**src/rtl/fetch_pkg.sv**
```systemverilog
// Shared defaults and helpers for the fetch path.
package fetch_pkg;
    localparam int          ADDR_W_DEF     = 32;
    localparam int          INST_W_DEF     = 32;
    localparam logic [31:0] RESET_PC_DEF   = 32'h0000_0000;
    localparam int          PC_STEP_DEF    = 4;
    localparam int          FIFO_DEPTH_DEF = 4;

    // Occupancy counters must represent 0..depth inclusive.
    function automatic int cnt_w(input int depth);
        return $clog2(depth) + 1;
    endfunction
endpackage

```
**src/rtl/fetch_fifo.sv**
```systemverilog
// Circular instruction queue; storage is left unreset, only pointers and count are cleared.
module fetch_fifo
    import fetch_pkg::*;
#(
    parameter int DEPTH = FIFO_DEPTH_DEF,
    parameter int W     = INST_W_DEF + ADDR_W_DEF
) (
    input  logic                    clk,
    input  logic                    rst_n,
    input  logic                    push,
    input  logic                    pop,
    input  logic                    flush,
    input  logic [W-1:0]            din,
    output logic [W-1:0]            dout,
    output logic [cnt_w(DEPTH)-1:0] count
);
    localparam int                PTR_W = $clog2(DEPTH);
    localparam int                CNT_W = cnt_w(DEPTH);
    localparam logic [CNT_W-1:0]  FULL  = CNT_W'(DEPTH);

    logic [W-1:0]     mem [DEPTH];
    logic [PTR_W-1:0] rd_ptr;
    logic [PTR_W-1:0] wr_ptr;

    always_ff @(posedge clk) begin
        if (!rst_n || flush) begin
            rd_ptr <= '0;
            wr_ptr <= '0;
            count  <= '0;
        end else begin
            if (push) wr_ptr <= wr_ptr + 1'b1;
            if (pop)  rd_ptr <= rd_ptr + 1'b1;
            case ({push, pop})
                2'b10:   count <= count + 1'b1;
                2'b01:   count <= count - 1'b1;
                default: ;
            endcase
        end
    end

    always_ff @(posedge clk) begin
        if (push) mem[wr_ptr] <= din;
    end

    assign dout = mem[rd_ptr];

    a_count_bound: assert property (@(posedge clk) disable iff (!rst_n) count <= FULL);
    a_no_push_full: assert property (@(posedge clk) disable iff (!rst_n) !(push && count == FULL));
endmodule

```
**src/rtl/fetch_unit.sv**
```systemverilog
// PC generation, one-cycle imem request tracking, credit-based issue and redirect flush.
module fetch_unit
    import fetch_pkg::*;
#(
    parameter int                ADDR_W     = ADDR_W_DEF,
    parameter int                INST_W     = INST_W_DEF,
    parameter logic [ADDR_W-1:0] RESET_PC   = ADDR_W'(RESET_PC_DEF),
    parameter int                PC_STEP    = PC_STEP_DEF,
    parameter int                FIFO_DEPTH = FIFO_DEPTH_DEF
) (
    input  logic                         clk,
    input  logic                         rst_n,
    output logic                         imem_req,
    output logic [ADDR_W-1:0]            imem_addr,
    input  logic [INST_W-1:0]            imem_rdata,
    input  logic                         redirect_en,
    input  logic [ADDR_W-1:0]            redirect_pc,
    output logic                         out_valid,
    input  logic                         out_ready,
    output logic [INST_W-1:0]            out_inst,
    output logic [ADDR_W-1:0]            out_pc,
    output logic [cnt_w(FIFO_DEPTH)-1:0] fifo_count
);
    localparam int CNT_W = cnt_w(FIFO_DEPTH);

    logic [ADDR_W-1:0]        pc_p0;
    logic                     vld_p1;
    logic [ADDR_W-1:0]        inflight_pc_p1;
    logic [CNT_W-1:0]         count;
    logic [CNT_W:0]           occupancy;
    logic                     has_credit;
    logic                     push;
    logic                     pop;
    logic [INST_W+ADDR_W-1:0] head;

    assign out_valid = rst_n & ~redirect_en & (count != '0);
    assign pop       = out_valid & out_ready;

    // Queued plus in-flight entries bound the space a new request may claim.
    assign occupancy  = {1'b0, count} + {{CNT_W{1'b0}}, vld_p1} - {{CNT_W{1'b0}}, pop};
    assign has_credit = occupancy < (CNT_W + 1)'(FIFO_DEPTH);
    assign imem_req   = rst_n & ~redirect_en & has_credit;
    assign imem_addr  = pc_p0;

    // p0 -> p1: request issued, data returns next cycle
    always_ff @(posedge clk) begin
        if (!rst_n) begin
            pc_p0  <= RESET_PC;
            vld_p1 <= 1'b0;
        end else if (redirect_en) begin
            pc_p0  <= redirect_pc;
            vld_p1 <= 1'b0;
        end else begin
            vld_p1 <= imem_req;
            if (imem_req) pc_p0 <= pc_p0 + ADDR_W'(PC_STEP);
        end
    end

    always_ff @(posedge clk) begin
        if (imem_req) inflight_pc_p1 <= pc_p0;
    end

    // p1 -> queue: response captured unless a redirect is killing it
    assign push = rst_n & vld_p1 & ~redirect_en;

    fetch_fifo #(
        .DEPTH (FIFO_DEPTH),
        .W     (INST_W + ADDR_W)
    ) u_fifo (
        .clk   (clk),
        .rst_n (rst_n),
        .push  (push),
        .pop   (pop),
        .flush (redirect_en),
        .din   ({imem_rdata, inflight_pc_p1}),
        .dout  (head),
        .count (count)
    );

    assign out_inst   = head[ADDR_W +: INST_W];
    assign out_pc     = head[ADDR_W-1:0];
    assign fifo_count = rst_n ? count : '0;
endmodule
```
**config.mk**
```make
export PLATFORM = ihp-sg13g2
export DESIGN_NAME = fetch_unit
export DESIGN_NICKNAME = d
export VERILOG_FILES = /design/src/rtl/fetch_pkg.sv /design/src/rtl/fetch_fifo.sv /design/src/rtl/fetch_unit.sv
export SDC_FILE = /design/constraint.sdc
export NUM_CORES = 1
export LEC_CHECK = 0
export BUFFER_PORTS_ARGS = -buffer_cell sg13g2_buf_4
export CORE_ASPECT_RATIO = 1.1
export CORE_MARGIN = 25
export CORE_UTILIZATION = 53
export DETAILED_ROUTE_END_ITERATION = 6
export GPL_ROUTABILITY_DRIVEN = 0
export PLACE_DENSITY = 0.79
export SLEW_MARGIN = 20
export SYNTH_ARGS = -nofsm -noshare
export SYNTH_HDL_FRONTEND = slang
export SYNTH_SLANG_ARGS = --single-unit
```
**constraint.sdc**
```tcl
create_clock -name clk -period 1.25 [get_ports clk]
set_input_delay 0.125 -clock clk [delete_from_list [all_inputs] [get_ports clk]]
set_output_delay 0.125 -clock clk [all_outputs]
set_load 0.05 [all_outputs]
```
==> metrics.md, run 1 <==
| Metric | Value |
|---|---|
| Status | `finished, violations left` |
| Failing checks | `setup timing` |
| Clock buffer depth | `3` |
| Mapped cell area | `about 0.028 mm^2` |
| Die Y | `a little under 300 um` |
| Tapcells | `0` |
| Crit Reg-Reg Startpoint | `imem_addr[10]$_SDFFE_PN0P_` |
| Min-Delay Path Class | `in -> reg` |
| Sinks on Clock Net | `between 300 and 400` |
| Tot Pwr | `around 29 mW` |
| Worst Setup Path Type | `reg -> out` |
| Maximum resistive drop on vdd | `between 15000 and 20000 uV` |
| # DRC | `0` |
| RR Endpoint | `imem_addr[19]$_SDFFE_PN0P_` |
| Hold path start | `redirect_pc[3]` |
| Drt wl/cell | `30.6 um` |
| Tmin final | `1290 ps` |
| Part of the power in combinational logic | `about an eighth` |
| Post-synth cell types | `37` |
| Total global routing overflow | `0` |
| Largest net degree at the start of global routing | `9` |
| Reg2Reg Depth | `6` |
| Clock Tree Root | `buf_8` |
| Vias | `between 9000 and 10000` |
| Vias in the first global route | `between 10000 and 15000` |
| CTS tree | `built` |
| Reg clk slew, reported paths | `30 ps` |
| Synth Area per Inst | `26.8 um^2` |
| Boundary Pins | `between 150 and 200` |
| Max-fanout violation count | `0` |
| PwrDens | `~760 mW/mm^2` |
| Final nets | `1802` |
| Max-cap violations | `0` |
| Sequential-to-total area share from yosys stat | `about three fifths` |
| Hold Path Sink | `imem_addr[3]$_SDFFE_PN0P_` |
| Die area | `roughly 0.077 mm^2` |
| PnR worst setup slack | `-42.2 ps` |
| Part of the cycle the worst path needs | `103%` |
| Area post-placement | `between 0.03 and 0.04 mm^2` |
| Reg2Reg Setup Slack | `-10 ps` |
| Clock Skew | `around 10 ps` |
| Worst Path Required | `1120 ps` |
| Final hold viol count | `0` |
| Post-DRT Antenna Nets | `0` |
| Fraction of layout cells with a size suffix above 1 | `roughly 22%` |
| Critical path startpoint category | `register` |
| Critical path arrival | `around 1200 ps` |
| DRT Pass-1 Iters | `4` |
| Hold path cells | `3` |
| P_int | `around 23 mW` |
| Final wirelength | `roughly 53000 um` |
| Antenna cells | `0` |
| CTS H-tree lvls | `3` |
| # rows | `62` |
| Syn. warnings | `1` |
| Slew Viols, Final | `0` |
| Synthesized flop and latch total | `330` |
| Fin area | `~0.037 mm^2` |
| Sw Ratio | `approximately 18%` |
| Area growth from synthesis to layout | `35.7%` |
| Fin util | `between 70% and 80%` |
| Antenna violations before repair | `0` |
| Core area | `a little over 0.05 mm^2` |
| CP Capture Type | `output port` |
| Leakage | `~1200 nW` |
| Slew @ Worst Pin | `around 230 ps` |
| NetSw | `between 5 and 6 mW` |
| Die width | `roughly 270 um` |
| Initial core utilization | `a little over half` |
| Cts bufs inserted | `51` |
| Worst slew margin | `about 90%` |
| Post-Layout Cell Count | `~1700` |
| Worst-path fanout max | `4` |
| Unrepaired setup endpoints after global routing | `true` |
| Placed insts | `about 1600` |
| First-pass GRT wire length | `79800 um` |
| PortBufs | `around 170` |
| Synth Instances | `1030` |
| Post-DP HPWL | `between 30000 and 40000 um` |
| Vias per cell | `around 5.7` |
| Clock Power Share | `32.6%` |
| Sequential power share | `between 50 and 60%` |
| Gr usage total | `8.73%` |
| DRT iter0 DRCs | `440` |
| Clock Latency Late Sink | `roughly 320 ps` |
| Final Setup Violations | `36` |
| Fmax | `around 770 MHz` |
power by group through the flow:
stage,logic [mW],registers [mW],clock network [mW]
after floorplan,1.95,15.9,0
after global placement,3.10,15.9,0
after detailed placement,3.13,15.9,0
after CTS,3.37,15.8,9.38
after global routing,3.60,15.9,9.76
final,3.40,15.8,9.29
registers in the layout, summed over array words and instances (netlist names), named ones only:
| name | count |
|---|---|
| u_fifo.count | 3 |
| vld_p1 | 1 |
| u_fifo.rd_ptr | 2 |
| u_fifo.mem | 256 |
| imem_addr | 32 |
| inflight_pc_p1 | 32 |
| u_fifo.wr_ptr | 2 |
cells in the mapped netlist (all sizes together):
| cell type | instances | area share [%] |
|---|---|---|
| dfrbpq | 330 | 59 |
| mux2 | 280 | 18 |
| buf | 83 | 4.6 |
| mux4 | 64 | 8.8 |
| o21ai | 42 | 1.4 |
| a21oi | 37 | 1.2 |
| nand2 | 28 | 0.74 |
| nor2 | 24 | 0.63 |
| nand3 | 18 | 0.59 |
| nor4 | 16 | 0.71 |
| inv | 15 | 0.31 |
| xnor2 | 14 | 0.74 |
| nand4 | 13 | 0.51 |
| nor3 | 9 | 0.32 |
| and2 | 8 | 0.26 |
| and4 | 8 | 0.42 |
| nor2b | 8 | 0.29 |
| a22oi | 6 | 0.24 |
| xor2 | 6 | 0.32 |
| nand2b | 5 | 0.16 |
| a221oi | 4 | 0.21 |
| and3 | 3 | 0.14 |
| a21o | 2 | 0.092 |
| nand3b | 2 | 0.092 |
| or4 | 2 | 0.11 |
| or2 | 1 | 0.033 |
| or3 | 1 | 0.046 |
| tiehi | 1 | 0.026 |
critical path, stage by stage, from the launching register on:
cell and delay [ps]:
dfrbpq_2 260, buf_8 130, buf_8 70, mux4_1 280, buf_8 120
stage by stage:
step | worst slack, ps | hold WS (ps) | setup TNS, ps
2_1_floorplan | -53.8 | 230 | -53.8
3_3_place_gp | -21.4 | 307 | -311
3_5_place_dp | -57.2 | 310 | -292
4_1_cts | -95.1 | 0.359 | -3270
5_1_grt | -133 | 0.937 | -5930
6_report | -42.2 | 24.0 | -643
placed cells by master (no fill, tap or decap), drive strengths merged:
master	count
a221oi	4
o21ai	42
nand4	13
nor4	16
a21oi	37
nand2b	5
mux2	280
a22oi	6
nor2b	8
buf	419
dlygate4sd3	44
mux4	64
nor3	9
dfrbpq	330
xnor2	14
or2	1
and3	3
tiehi	330
nand3b	2
a21o	2
or4	2
nand3	18
and2	8
xor2	6
nor2	24
nand2	28
or3	1
and4	8
inv	15
how the worst max path moves through the flow:
stage	end	slack (ps)	depth (start not counted)
2_1_floorplan	imem_addr[30]$_SDFFE_PN0P_	-50	9
3_3_place_gp	u_fifo.mem[0][61]$_DFFE_PP_	-20	8
3_5_place_dp	imem_addr[26]$_SDFFE_PN0P_	-60	6
4_1_cts	out_pc[14]	-100	4
5_1_grt	out_pc[14]	-130	4
6_report	out_pc[2]	-40	4
cells by family after synthesis:
group | count (synthesis) | share of synthesized area, %
buf+inv | 98 | 4.87
compound gates | 91 | 3.16
flops | 330 | 58.6
other cells | 1 | 0.0263
xor+xnor | 20 | 1.05
mux | 344 | 27.2
simple gates | 146 | 5.06
layout make-up:
cell class / instances / area, um^2
repair buffers: 405 / 6140
multi-input cells: 601 / 10200
clock buffers: 58 / 2430
tie cells: 330 / 2400
inverters: 15 / 96.2
fillers: 1913 / 13400
flip-flops and latches: 330 / 16200
layer usage:
metal / global-route usage, % / routed length [um] / up-vias
Metal1: - / - / 5218
Metal2: 21.6 / 28900 / 4485
Metal3: 14.1 / 23400 / 153
Metal4: 0.0110 / 894 / 0
Metal5: 0 / 0 / -
repair_timing:
action,in CTS,in global routing
hold buffers,43,1
hold endpoints to repair,119,1
setup endpoints to repair,90,219
pin swaps,7,33
resized for setup,64,39
setup buffers,26,22
Note: power is estimated with default switching activity, not from simulation.
==> inputs of run 2 (changes only) <==
- BUFFER_PORTS_ARGS: -buffer_cell sg13g2_buf_4 -> -buffer_cell sg13g2_buf_2
==> run 2 against run 1 <==
  * The flow still finishes with violations (setup timing)
  * First-iteration DRC count increased by 16%
  * Setup slack got worse by 120 ps
  * Core utilization decreased by 1.2 points
  * Critical path depth increased by 10
  * Die area unchanged
  * Routed wire length up 0.62%
  * Clock skew is 3.6 ps higher
  * Critical path type is now reg -> reg
==> metrics.md, run 2 (same netlist as run 1, synthesis figures left out) <==
| Metric | Value |
|---|---|
| Vias per cell | `5.78 (was 5.67)` |
| Boundary Pins | `169 (unchanged)` |
| Clock Skew | `13.9 ps (was 10.3 ps)` |
| Worst-path fanout max | `4 (unchanged)` |
| Clock buffer depth | `3 (unchanged)` |
| Post-DRT Antenna Nets | `0 (unchanged)` |
| Critical path startpoint category | `register (unchanged)` |
| Core area | `0.0508 mm^2 (unchanged)` |
| Reg clk slew, reported paths | `30 ps (about the same)` |
| DRT Pass-1 Iters | `5 (was 4)` |
| Pre-CTS setup slack | `-76.2 ps (was -57.2 ps)` |
| Sinks on Clock Net | `330 (unchanged)` |
| Metal2 usage | `21.7% (was 21.6%)` |
| Critical path arrival | `1610 ps (was 1170 ps)` |
| Max-fanout violation count | `0 (unchanged)` |
| First-pass GRT wire length | `79700 um (was 79800 um)` |
| CTS H-tree lvls | `3 (unchanged)` |
| NetSw | `5.20 mW (was 5.22 mW)` |
| Final Setup Violations | `43 (was 36)` |
| # rows | `62 (unchanged)` |
| Hold path start | `redirect_pc[2] (was redirect_pc[3])` |
| Slew Viols, Final | `0 (unchanged)` |
| Reg2Reg Setup Slack | `-160 ps (was -10 ps)` |
| Gr usage total | `8.73% (unchanged)` |
| RR Endpoint | `u_fifo.count[1]$_SDFFE_PP0P_ (was imem_addr[19]$_SDFFE_PN0P_)` |
| Area growth from synthesis to layout | `33.5% (was 35.7%)` |
| Failing checks | `setup timing (unchanged)` |
| DRT iter0 DRCs | `509 (was 440)` |
| Tapcells | `0 (unchanged)` |
| Maximum resistive drop on vdd | `7360 uV (was 18500 uV)` |
| Status | `finished, violations left (unchanged)` |
| Antenna violations before repair | `0 (unchanged)` |
| Sequential power share | `55.7% (was 55.5%)` |
| Fraction of layout cells with a size suffix above 1 | `21.9% (was 22.3%)` |
| Total global routing overflow | `0 (unchanged)` |
| Fin area | `0.0368 mm^2 (was 0.0374 mm^2)` |
| Part of the power in combinational logic | `11.6% (was 11.9%)` |
| Die area | `0.0774 mm^2 (unchanged)` |
| Hold path cells | `3 (unchanged)` |
| Slew @ Worst Pin | `226 ps (was 230 ps)` |
| Largest net degree at the start of global routing | `9 (unchanged)` |
| Drt wl/cell | `31.0 um (was 30.6 um)` |
| Antenna cells | `0 (unchanged)` |
| Tot Pwr | `28.4 mW (was 28.5 mW)` |
| PnR worst setup slack | `-164 ps (was -42.2 ps)` |
| Reg2Reg Depth | `14 (was 6)` |
| Die Y | `289 um (unchanged)` |
| Largest Register | `u_fifo.mem (unchanged)` |
| Commonest non-fill, non-tap cell in the layout | `tiehi (unchanged)` |
| # DRC | `0 (unchanged)` |
| GR Layer Usage Metal4 | `0.219% (was 0.0110%)` |
| PwrDens | `771 mW/mm^2 (was 762 mW/mm^2)` |
| Part of the cycle the worst path needs | `113% (was 103%)` |
| Commonest cells after routing, fill and taps aside | `tiehi, dfrbpq_1, mux2_1 (unchanged)` |
| Hold Path Sink | `imem_addr[2]$_SDFFE_PN0P_ (was imem_addr[3]$_SDFFE_PN0P_)` |
| Area post-placement | `0.0322 mm^2 (was 0.0331 mm^2)` |
| CTS tree | `built (unchanged)` |
| Post-DP HPWL | `39100 um (was 39300 um)` |
| Min-Delay Path Class | `in -> reg (unchanged)` |
| CP Capture Type | `register (was output port)` |
| Initial core utilization | `54.3% (unchanged)` |
| Vias | `10000 (was 9856)` |
| Die width | `268 um (unchanged)` |
| Cts bufs inserted | `51 (unchanged)` |
| Final wirelength | `53600 um (was 53200 um)` |
| Worst Path Required | `1450 ps (was 1120 ps)` |
| PortBufs | `168 (unchanged)` |
| Worst slew margin | `91.0% (was 90.8%)` |
| Clock Tree Root | `buf_8 (unchanged)` |
| Clock Latency Late Sink | `330 ps (was 320 ps)` |
| Final nets | `1793 (was 1802)` |
| Tmin final | `1410 ps (was 1290 ps)` |
| Max reg flops | `256 (unchanged)` |
| Unrepaired setup endpoints after global routing | `true (unchanged)` |
| Fin util | `72.5% (was 73.6%)` |
| Worst Setup Path Type | `reg -> reg (was reg -> out)` |
| Grt Metal3 use | `13.8% (was 14.1%)` |
| Final hold viol count | `0 (unchanged)` |
| Leakage | `1220 nW (was 1200 nW)` |
| GR peak layer | `Metal2 (unchanged)` |
| P_int | `23.2 mW (was 23.3 mW)` |
| Fmax | `707 MHz (was 774 MHz)` |
| Clock Power Share | `32.7% (was 32.6%)` |
| Sw Ratio | `18.3% (about the same)` |
| Vias in the first global route | `10700 (was 10800)` |
| Max-cap violations | `0 (unchanged)` |
| Crit Reg-Reg Startpoint | `vld_p1$_SDFF_PP0_ (was imem_addr[10]$_SDFFE_PN0P_)` |
run 2: cell count changes in the layout (fill, tap and decap cells not counted), sizes merged:
cell / change
buf: -8
dlygate4sd3: -1
run 2: worst max-delay path by stage:
stage / endpoint / start / slack (ps)
final: u_fifo.count[1]$_SDFFE_PP0P_ / vld_p1$_SDFF_PP0_ / -160
after global placement: u_fifo.mem[3][51]$_DFFE_PP_ / rst_n / -50
after CTS: out_pc[29] / register / -100
after global routing: u_fifo.count[1]$_SDFFE_PP0P_ / vld_p1$_SDFF_PP0_ / -240
after floorplan: imem_addr[30]$_SDFFE_PN0P_ / imem_addr[8]$_SDFFE_PN0P_ / -50
after detailed placement: u_fifo.mem[3][42]$_DFFE_PP_ / rst_n / -80
run 2: layout make-up:
class                   count  area (um^2)
fillers                  1943        14000
tie cells                 330         2400
flip-flops and latches    330        16200
repair buffers            396         5540
clock buffers              58         2430
inverters                  15         96.2
multi-input cells         601        10200
run 2: power groups by stage:
stage | sequential, mW | clock (mW) | combinational (mW)
final | 15.8 | 9.29 | 3.30
after global routing | 15.9 | 9.77 | 3.52
after CTS | 15.8 | 9.38 | 3.13
after detailed placement | 15.9 | 0 | 2.84
after global placement | 15.9 | 0 | 2.81
after floorplan | 15.9 | 0 | 1.95
run 2: layer usage:
metal	routed length [um]	share of wire [%]
Metal5	17	0.032
Metal4	1270	2.4
Metal3	23100	43
Metal2	29200	54
run 2: timing repair:
item / in CTS / in global routing
gates resized for setup: 86 / 82
endpoints found under the setup margin: 71 / 308
cloned: 0 / 0
hold endpoints to repair: 74 / 11
setup buffers: 12 / 30
pin swaps: 7 / 26
hold buffers: 35 / 8
run 2: through the flow:
stage               hold slack (ps)  std cells  TNS [ps]
CTS                           0.417       1694     -3590
detailed placement              309       1591     -4320
finish                         28.4       1730      -985
floorplan                       230       1359     -53.8
global placement                303       1591     -3060
global route                   3.68       1730     -9090
run 2: worst max-delay path: stages, from the launching register on:
cell,delay [ps]
dfrbpq_2,200
nand2b_2,120
buf_1,80
buf_1,60
buf_1,70
buf_1,70
buf_1,70
buf_1,70
buf_1,70
buf_1,70
buf_1,70
buf_1,60
o21ai_1,120
a21oi_1,100
and2_1,90
